**config.mk**
```make
export PLATFORM = ihp-sg13g2
export DESIGN_NAME = serial_magnitude_comparator
export DESIGN_NICKNAME = d
export VERILOG_FILES = /design/src/rtl/serial_magnitude_comparator.sv
export SDC_FILE = /design/constraint.sdc
export NUM_CORES = 1
export LEC_CHECK = 0
export BUFFER_PORTS_ARGS = -buffer_cell sg13g2_buf_2
export CORE_AREA = 18 18 81 84
export DETAILED_ROUTE_END_ITERATION = 6
export DIE_AREA = 0 0 99 102
export SYNTH_ARGS = -nofsm -noshare
export SYNTH_HDL_FRONTEND = slang
export SYNTH_SLANG_ARGS = --single-unit
```
**constraint.sdc**
```tcl
create_clock -name clk -period 1.2 [get_ports clk]
set_input_delay 0.24 -clock clk [delete_from_list [all_inputs] [get_ports clk]]
set_output_delay 0.24 -clock clk [all_outputs]
set_load 0.01 [all_outputs]
```
**src/rtl/serial_magnitude_comparator.sv**
```systemverilog
// Bit-serial MSB-first magnitude comparator producing one-hot gt/eq/lt flags and a done strobe.
// Optional SERIAL_CMP_EARLY_EXIT_EN: finish on the first differing bit pair instead of after WIDTH pairs.
module serial_magnitude_comparator #(
   parameter int unsigned WIDTH = 8
) (
   input  logic clk,
   input  logic rst_n,
   input  logic start,
   input  logic bit_valid,
   input  logic a_bit,
   input  logic b_bit,
   output logic busy,
   output logic done,
   output logic A_greater_B,
   output logic A_equals_B,
   output logic A_less_B
);

   localparam int unsigned CW = (WIDTH > 1) ? $clog2(WIDTH) : 1;
   localparam logic [CW-1:0] LAST_IDX = CW'(WIDTH - 1);

   localparam logic [1:0] S_IDLE  = 2'd0;
   localparam logic [1:0] S_SHIFT = 2'd1;
   localparam logic [1:0] S_DONE  = 2'd2;

   logic [1:0]    state, state_nxt;
   logic [CW-1:0] cnt, cnt_nxt;
   logic          decided, decided_nxt;
   logic          gt, gt_nxt;
   logic          busy_nxt, done_nxt;
   logic          gt_flag_nxt, eq_flag_nxt, lt_flag_nxt;
   logic          first_diff;

   // State and output registers
   always_ff @(posedge clk or negedge rst_n) begin
      if (!rst_n) begin
         state       <= S_IDLE;
         cnt         <= '0;
         decided     <= 1'b0;
         gt          <= 1'b0;
         busy        <= 1'b0;
         done        <= 1'b0;
         A_greater_B <= 1'b0;
         A_equals_B  <= 1'b0;
         A_less_B    <= 1'b0;
      end else begin
         state       <= state_nxt;
         cnt         <= cnt_nxt;
         decided     <= decided_nxt;
         gt          <= gt_nxt;
         busy        <= busy_nxt;
         done        <= done_nxt;
         A_greater_B <= gt_flag_nxt;
         A_equals_B  <= eq_flag_nxt;
         A_less_B    <= lt_flag_nxt;
      end
   end

   // Next-state and next-output logic
   always_comb begin
      state_nxt   = state;
      cnt_nxt     = cnt;
      decided_nxt = decided;
      gt_nxt      = gt;
      gt_flag_nxt = A_greater_B;
      eq_flag_nxt = A_equals_B;
      lt_flag_nxt = A_less_B;
      first_diff  = bit_valid && !decided && (a_bit != b_bit);

      case (state)
         S_IDLE: begin
            if (start) begin
               state_nxt   = S_SHIFT;
               cnt_nxt     = '0;
               decided_nxt = 1'b0;
               gt_nxt      = 1'b0;
               gt_flag_nxt = 1'b0;
               eq_flag_nxt = 1'b0;
               lt_flag_nxt = 1'b0;
            end
         end
         S_SHIFT: begin
            if (bit_valid) begin
               if (first_diff) begin
                  decided_nxt = 1'b1;
                  gt_nxt      = a_bit;
               end
               // Counter holds at the last index so it never wraps inside a comparison
               if (cnt == LAST_IDX) begin
                  state_nxt = S_DONE;
               end else begin
                  cnt_nxt = cnt + CW'(1);
               end
`ifdef SERIAL_CMP_EARLY_EXIT_EN
               if (first_diff) begin
                  state_nxt = S_DONE;
               end
`endif
            end
            if (state_nxt == S_DONE) begin
               gt_flag_nxt = decided_nxt & gt_nxt;
               lt_flag_nxt = decided_nxt & ~gt_nxt;
               eq_flag_nxt = ~decided_nxt;
            end
         end
         S_DONE: begin
            state_nxt = S_IDLE;
         end
         default: begin
            state_nxt = S_IDLE;
         end
      endcase

      busy_nxt = (state_nxt != S_IDLE);
      done_nxt = (state_nxt == S_DONE);
   end

endmodule

```
==> impl_metrics.json, run 1 <==
{
  "cts-resized-gates": 0,
  "min_period_ns": 0.9761,
  "status": "completed",
  "cp.required_ns": 1.26,
  "post-place-ws_ns": 0.2442,
  "ctsHtreeMaxLevel": 1,
  "dieArea_sq_um": 10100,
  "hold_ws_ns": 0.2712,
  "yosysSeqAreaShare_pct": 54.40,
  "worst_slack_ns": 0.2239,
  "leakage_nw": 182.4,
  "setup_violations": 0,
  "nets": 81,
  "metal4_wirelength_microns": 27,
  "drcViolationCount": 0,
  "dpl.hpwl_microns": 1333,
  "routedWlPerCell_microns": 22.34,
  "hold_viol_final": 0,
  "place.gp.congestion": 0.4572,
  "yosysWarnings": 1,
  "vias": 426,
  "grt_pass1_wl_microns": 2728,
  "grt_pass1_vias": 444,
  "postCtsSetupBuffers": 0,
  "antenna_left": 0,
  "grt_max_degree": 9,
  "layout_commonest_cell": "buf_2",
  "area_growth_pct": 13.19,
  "hold_path_class": "in -> async",
  "slew_headroom_pct": 91.29,
  "worst-r2r-cell-count": 4,
  "clock_sinks": 11,
  "start_util_pct": 24.71,
  "io_pins": 11,
  "overflow": 0,
  "cts_tree": "done",
  "metal2Wirelength_microns": 835,
  "numCtsBuffers": 3,
  "drv_cap": 0,
  "die_y_microns": 102,
  "drv_fanout": 0,
  "via_per_inst": 5.757,
  "wl_metal3_microns": 790,
  "period_share_pct": 81.34,
  "rows": 17,
  "grt_usage_pct": 2.587,
  "synth_nets": 65,
  "synth_cell_type_count": 19,
  "final_cell_mix": "13 x buf_2, 11 x dfrbpq_1, 8 x o21ai_1",
  "peakVddDrop_mv": 4.872,
  "drtIter0Drc": 59,
  "cts-root-buf": "buf_2",
  "synth_cells": 59,
  "die_x_microns": 99,
  "cp_max_fo": 7,
  "cts.clk_slew.worst_paths_ns": 0.07,
  "syn_area_sq_um": 990.7,
  "antenna_found_initial": 0,
  "drive_above_1_share_pct": 22.97,
  "path_class": "reg -> reg",
  "syn-mean-instance-area_sq_um": 16.79,
  "core_area_sq_um": 4010,
  "slew_viol_final": 0,
  "clock_latency_ns": 0.17,
  "cp.arrival_ns": 1.04,
  "hold_buffers": 0,
  "worstMarginPinSlew_ns": 0.2185,
  "nWellTaps": 0,
  "utilization_pct": 27.96,
  "power_density_nw_per_um2": 1086,
  "wl_microns": 1653,
  "fmax_mhz": 1024,
  "rsz0062_at_grt": "false",
  "skew_ns": 0.009567,
  "diodes": 0,
  "fin_tns_setup_ns": 0,
  "cts_buffer_depth": 2,
  "start_kind": "flop",
  "dr.pass1.iters": 4,
  "endpoint_kind": "flop",
  "place.port_buffers": 10,
  "ys_ff_latch": 11
}
Yosys cell counts (all sizes together):
library cell	count	area, sq um
a21o	3	38.10
a21oi	6	59.88
a221oi	1	14.52
and2	2	18.14
and4	1	16.33
dfrbpq	11	538.9
inv	4	21.77
nand2	5	36.29
nand2b	5	45.36
nand3	3	27.22
nand3b	1	12.70
nor2	3	21.77
nor2b	3	34.47
nor3	1	9.072
o21ai	8	72.58
or2	1	9.072
xor2	1	14.52
area by class of cell:
class / count / area [sq um]
flip-flops and latches: 11 / 538.9
inverters: 4 / 21.77
repair buffers: 11 / 97.98
fillers: 285 / 2889
clock buffers: 3 / 27.22
clock inverters: 1 / 5.443
multi-input cells: 44 / 430.0
sequential cells by signal, summed over array words and instances, names as in the netlist:
| register | flops |
|---|---|
| gt | 1 |
| A_greater_B | 1 |
| A_equals_B | 1 |
| done | 1 |
| cnt | 3 |
| decided | 1 |
| A_less_B | 1 |
| busy | 1 |
| state | 1 |
final timing paths:
kind / startpoint / endpoint / slack, ns
max reg2reg: state[0] / A_less_B / 0.22
min: rst_n / cnt[2] / 0.27
min in group clk: start / busy / 0.30
min reg2reg: A_greater_B / A_greater_B / 0.30
max: state[0] / A_less_B / 0.22
max in group asynchronous: rst_n / decided / 0.67
metrics by stage:
| step | cells | area (sq um) | power (mW) |
|---|---|---|---|
| CTS | 74 | 1121 | 1.227 |
| floorplan | 59 | 990.7 | 0.9853 |
| detailed placement | 70 | 1089 | 1.100 |
| global placement | 70 | 1089 | 1.094 |
| global route | 74 | 1121 | 1.300 |
| finish | 74 | 1121 | 1.217 |
critical path, cell delays in order (launching register included):
cell and delay [ns]:
dfrbpq_1 0.25, nor2b_2 0.18, and4_2 0.23, nor2b_2 0.11, a21o_1 0.10
power by group:
part	total (mW)	switching (mW)	internal [mW]
Clock	0.129	0.0761	0.0525
Combinational	0.319	0.159	0.160
Sequential	0.770	0.0824	0.687
metal layers:
| metal | global-route usage (%) | vias to the layer above | share of wire, % |
|---|---|---|---|
| Metal1 | - | 241 | - |
| Metal5 | 0 | - | 0 |
| Metal4 | 0 | 0 | 1.6 |
| Metal2 | 5.689 | 181 | 51 |
| Metal3 | 4.719 | 4 | 48 |
cells by family after synthesis:
logic type / after synthesis / synth area share (%)
xor gates and xnor gates: 1 / 1.465
DFF: 11 / 54.40
and+or+nand+nor: 25 / 23.26
buffers and inverters: 4 / 2.198
AOI/OAI and AO/OA: 18 / 18.68
Power figures use the tool's default switching activity.
==> inputs of run 2 (changes only) <==
--- a/config.mk
+++ b/config.mk
@@ -5,6 +5,7 @@
 export SDC_FILE = /design/constraint.sdc
 export NUM_CORES = 1
 export LEC_CHECK = 0
+export ABC_AREA = 1
 export BUFFER_PORTS_ARGS = -buffer_cell sg13g2_buf_2
 export CORE_AREA = 18 18 81 84
 export DETAILED_ROUTE_END_ITERATION = 6
==> constraint.sdc (replaced) <==
create_clock -name clk -period 1 [get_ports clk]
set_input_delay 0.2 -clock clk [delete_from_list [all_inputs] [get_ports clk]]
set_output_delay 0.2 -clock clk [all_outputs]
set_load 0.01 [all_outputs]
==> run 2 against run 1 <==
  * Fmax rose by 11%
  * Clock skew fell by 0.0074 ns
  * Largest cell class unchanged
  * Sequential share of layout area fell by 1.2 points
  * Global-route usage fell by 0.073 points
  * Sequential power rose by 19%
==> impl_metrics.json, run 2 <==
{
  "worstMarginPinSlew_ns": 0.1495,
  "top_layer": "Metal4",
  "endpoint_kind": "flop",
  "drcViolationCount": 0,
  "ys.flop_type": "dfrbpq_1",
  "yosysSeqAreaShare_pct": 54.60,
  "hold_path_class": "in -> async",
  "drive_above_1_share_pct": 20.45,
  "layout_commonest_cell": "nand2_1",
  "antenna_left": 0,
  "routedWlPerCell_microns": 17.81,
  "metal4_wirelength_microns": 22,
  "antenna_found_initial": 0,
  "yosysWarnings": 1,
  "status": "completed",
  "syn-mean-instance-area_sq_um": 14.30,
  "dieArea_sq_um": 10100,
  "wl_microns": 1567,
  "wl_metal3_microns": 690,
  "clock_sinks": 11,
  "min_period_ns": 0.8771,
  "rows": 17,
  "yosys.area.top_type_share_pct": 54.60,
  "hold_buffers": 0,
  "cts_buffer_depth": 2,
  "synth_cell_type_count": 14,
  "cp_max_fo": 4,
  "numCtsBuffers": 3,
  "cts_tree": "done",
  "fin_tns_setup_ns": 0,
  "synth.largest_area_cell": "dfrbpq_1",
  "yosys.cell_count.top_type": "nand2_1",
  "synth_common_cells": "21 x nand2_1, 11 x dfrbpq_1, 10 x inv_1",
  "slew_headroom_pct": 94.04,
  "area_growth_pct": 16.54,
  "synth_nets": 75,
  "die_x_microns": 99,
  "nets": 95,
  "place.gp.congestion": 0.4583,
  "overflow": 0,
  "die_y_microns": 102,
  "via_per_inst": 5.125,
  "diodes": 0,
  "ys_top_cells_by_area": "dfrbpq_1 55%, nand2_1 15%, inv_1 5.5%",
  "skew_ns": 0.002196,
  "grt_pass1_vias": 493,
  "grt_pass1_wl_microns": 2678,
  "place.port_buffers": 10,
  "nWellTaps": 0,
  "hold_ws_ns": 0.2593,
  "cp.required_ns": 1.06,
  "setup_violations": 0,
  "cts.clk_slew.worst_paths_ns": 0.07,
  "cts-root-buf": "buf_2",
  "final_cell_mix": "21 x nand2_1, 15 x buf_2, 11 x dfrbpq_1, 11 x inv_1, 6 x nor2_1",
  "ctsHtreeMaxLevel": 1,
  "hold_viol_final": 0,
  "clock_latency_ns": 0.17,
  "ys_ff_latch": 11,
  "drtIter0Drc": 10,
  "worst-r2r-cell-count": 7,
  "synth_cells": 69,
  "metal2Wirelength_microns": 854,
  "regMostFlops": "cnt",
  "start_util_pct": 24.62,
  "dr.pass1.iters": 4,
  "vias": 451,
  "start_kind": "flop",
  "rsz0062_at_grt": "false",
  "peakVddDrop_mv": 5.911,
  "syn_area_sq_um": 987.0,
  "cp.arrival_ns": 0.93,
  "path_class": "reg -> reg",
  "period_share_pct": 87.71,
  "slew_viol_final": 0,
  "io_pins": 11,
  "fmax_mhz": 1140,
  "grt_usage_pct": 2.514,
  "leakage_nw": 182.5,
  "power_density_nw_per_um2": 1321,
  "core_area_sq_um": 4010,
  "largest_register_ffs": 3,
  "dpl.hpwl_microns": 1271,
  "drv_fanout": 0,
  "drv_cap": 0,
  "grt_max_degree": 8
}
run 2: changes by cell type in the layout (fill, tap and decap cells not counted), sizes merged, moves of 2 or more:
cell / before / now
nand2: 5 / 21
inv: 5 / 12
nor2: 3 / 8
buf: 14 / 18
a21o: 3 / 0
a21oi: 6 / 3
nand2b: 5 / 2
o21ai: 8 / 5
and2: 2 / 0
nor2b: 3 / 1
run 2: logic make-up (layout without fill, tap and decap cells):
kind of cell	Yosys count	after routing	share of synthesized area (%)
AND/OR/NAND/NOR	39	39	31.43
flip-flops	11	11	54.60
AO/OA/AOI/OAI	8	8	7.353
buffers and inverters	11	30	6.618
run 2: layout make-up:
type,instances,area (sq um)
sequential,11,538.9
clock buffer,3,27.22
timing repair buffer,15,130.6
multi-input combinational,47,382.8
fill,275,2859
inverter,11,65.32
clock inverter,1,5.443
run 2: worst paths after layout:
check | start | to | slack, ns
setup / recovery | cnt[0] | A_less_B | 0.12
hold / removal | rst_n | gt | 0.26
setup reg to reg | cnt[0] | A_less_B | 0.12
hold reg to reg | A_equals_B | A_equals_B | 0.30
max in group asynchronous | rst_n | cnt[0] | 0.53
min in group clk | start | cnt[2] | 0.27
run 2: worst max-delay path, cell delays in order, from the launching register on:
cell	delay (ns)
dfrbpq_1	0.22
nand2_1	0.10
inv_1	0.08
nand4_1	0.10
buf_2	0.11
nor2_2	0.07
nand2_1	0.06
nand2_1	0.04
run 2: per-stage QoR:
| step | instances | instance area [sq um] | util, % | setup slack [ns] | power (mW) |
|---|---|---|---|---|---|
| 2_1_floorplan | 69 | 987.0 | - | 0.1909 | 1.210 |
| 3_3_place_gp | 82 | 1100 | 27.42 | 0.1443 | 1.351 |
| 3_5_place_dp | 82 | 1100 | 27.42 | 0.1048 | 1.364 |
| 4_1_cts | 86 | 1132 | 28.24 | 0.08382 | 1.515 |
| 5_1_grt | 88 | 1150 | 28.69 | 0.0002398 | 1.637 |
| 6_report | 88 | 1150 | 28.69 | 0.1229 | 1.520 |
run 2: layer usage:
layer,global-route usage [%],vias to the layer above
Metal1,-,259
Metal2,5.924,186
Metal3,4.274,6
Metal4,0,0
Metal5,0,-
run 2: report_power, final:
| part | internal (mW) | total [mW] | switching (mW) |
|---|---|---|---|
| registers | 0.839 | 0.915 | 0.0763 |
| clock network | 0.0631 | 0.159 | 0.0953 |
| logic | 0.186 | 0.446 | 0.260 |
run 2: repair_timing:
| action | 4_1_cts | 5_1_grt |
|---|---|---|
| endpoints found under the setup margin | 0 | 5 |
| setup buffers | 0 | 2 |
| hold endpoints to repair | 0 | 0 |
| resized for setup | 0 | 1 |
==> inputs of run 3 (changes only) <==
--- a/config.mk
+++ b/config.mk
@@ -10,6 +10,8 @@
 export CORE_AREA = 18 18 81 84
 export DETAILED_ROUTE_END_ITERATION = 6
 export DIE_AREA = 0 0 99 102
+export PLACE_DENSITY = 0.5
+export SETUP_SLACK_MARGIN = 0.15
 export SYNTH_ARGS = -nofsm -noshare
 export SYNTH_HDL_FRONTEND = slang
 export SYNTH_SLANG_ARGS = --single-unit
==> run 3 against run 2 <==
  * Setup slack better by 0.035 ns
  * Combinational power increased by 10%
  * Count of clock-buffer cells in the layout unchanged
  * Non-clock buffer count grew 2
  * Largest cell class unchanged
  * Cell count up 2.3%
  * Core utilization up 0.95 points
  * Clock skew up 0.0098 ns
  * Critical path depth did not move
==> impl_metrics.json, run 3 (synthesis results as in run 2) <==
{
  "cts-root-buf": "buf_2",
  "dieArea_sq_um": 10100,
  "grt_usage_pct": 2.493,
  "endpoint_kind": "flop",
  "path_class": "reg -> reg",
  "die_x_microns": 99,
  "final_cell_mix": "18 x nand2_1, 16 x buf_2, 10 x inv_1",
  "use_metal2_pct": 4.843,
  "slew_headroom_pct": 93.53,
  "rows": 17,
  "power_density_nw_per_um2": 1325,
  "metal3_usage_pct": 5.054,
  "fin_tns_setup_ns": 0,
  "worstMarginPinSlew_ns": 0.1623,
  "clock_sinks": 11,
  "fmax_mhz": 1188,
  "cp.required_ns": 1.05,
  "area_growth_pct": 20.40,
  "wl_metal3_microns": 823,
  "antenna_found_initial": 0,
  "metal4_usage_pct": 0,
  "worst_slack_ns": 0.1581,
  "drv_cap": 0,
  "setup_violations": 0,
  "place.port_buffers": 10,
  "wl_microns": 1692,
  "rsz0062_at_grt": "true",
  "drv_fanout": 0,
  "metal2Wirelength_microns": 858,
  "drtIter0Drc": 16,
  "vias": 474,
  "leakage_nw": 178.2,
  "metal4_wirelength_microns": 10,
  "hold_buffers": 0,
  "cp.arrival_ns": 0.89,
  "clock_latency_ns": 0.17,
  "status": "completed",
  "dpl.hpwl_microns": 1236,
  "utilization_pct": 29.64,
  "via_per_inst": 5.267,
  "nWellTaps": 0,
  "total_power_mw": 1.574,
  "fill_cells": 288,
  "start_kind": "flop",
  "start_util_pct": 24.62,
  "grt_pass1_vias": 487,
  "hold_ws_ns": 0.2265,
  "cts_buffer_depth": 2,
  "peakVddDrop_mv": 9.510,
  "hold_path_class": "in -> async",
  "grt_max_degree": 9,
  "slew_viol_final": 0,
  "die_y_microns": 102,
  "antenna_left": 0,
  "cts.clk_slew.worst_paths_ns": 0.07,
  "skew_ns": 0.01202,
  "post-place-ws_ns": 0.1164,
  "period_share_pct": 84.19,
  "ctsHtreeMaxLevel": 1,
  "routedWlPerCell_microns": 18.80,
  "place.gp.congestion": 0.4605,
  "cts_tree": "done",
  "regMostFlops": "cnt",
  "hold_viol_final": 0,
  "cp_max_fo": 4,
  "numCtsBuffers": 3,
  "grt_busiest_layer": "Metal3",
  "diodes": 0,
  "layout_commonest_cell": "nand2_1",
  "overflow": 0,
  "drive_above_1_share_pct": 30.00,
  "min_period_ns": 0.8419,
  "grt_pass1_wl_microns": 2671,
  "largest_register_ffs": 3,
  "core_area_sq_um": 4010,
  "dr.pass1.iters": 4,
  "io_pins": 11,
  "nets": 97,
  "drcViolationCount": 0
}
[run 3: cell types whose count changed in the layout (fill, tap and decap cells not counted)]
cell	before	now
nor2_1	6	5
nand2_1	21	18
buf_1	3	4
inv_1	11	10
dfrbpq_1	11	8
inv_2	0	1
buf_2	15	16
dfrbpq_2	0	3
nor2_2	2	3
nand2_2	0	3
[run 3: area by class of cell]
class	instances	area, sq um	share of cell area [%]
clock inverters	1	5.443	0.4580
flip-flops and latches	11	544.3	45.80
clock buffers	3	27.22	2.290
inverters	11	67.13	5.649
multi-input cells	47	397.4	33.44
repair buffers	17	147.0	12.37
[run 3: path summary, 6_finish.rpt]
kind                       startpoint        to  slack [ns]  cells after the start
max                            cnt[0]  A_less_B        0.16                      7
min                             rst_n      done        0.23                      1
max reg2reg                    cnt[0]  A_less_B        0.16                      7
min reg2reg                  A_less_B  A_less_B        0.30                      2
max in group asynchronous       rst_n  A_less_B        0.56                      2
min in group clk                start    cnt[2]        0.27                      4
[run 3: repair_timing]
item / CTS / global route
resized for setup: 5 / 4
endpoints found under the hold margin: 0 / 0
setup endpoints to repair: 5 / 6
pin swaps: 2 / 2
setup buffers: 2 / 2
[run 3: per-layer routing]
metal | share of wire [%] | vias to the layer above
Metal1 | - | 265
Metal2 | 51 | 203
Metal3 | 49 | 6
Metal4 | 0.59 | 0
Metal5 | 0 | -
[run 3: power breakdown]
part / internal (mW) / switching [mW]
registers: 0.848 / 0.0829
logic: 0.211 / 0.280
clock network: 0.0630 / 0.0900
[run 3: worst max-delay path, cell delays in order, from the launching register on]
cell and delay, ns:
dfrbpq_2 0.22, nand2_2 0.07, inv_2 0.05, nand4_1 0.12, buf_2 0.12, nor2_2 0.06
nand2_1 0.06, nand2_1 0.03
[run 3: metrics by stage]
stage,cell area [sq um],instances
after floorplan,987.0,69
after global placement,1101,82
after detailed placement,1101,82
after global routing,1188,90
final,1188,90
after CTS,1158,88
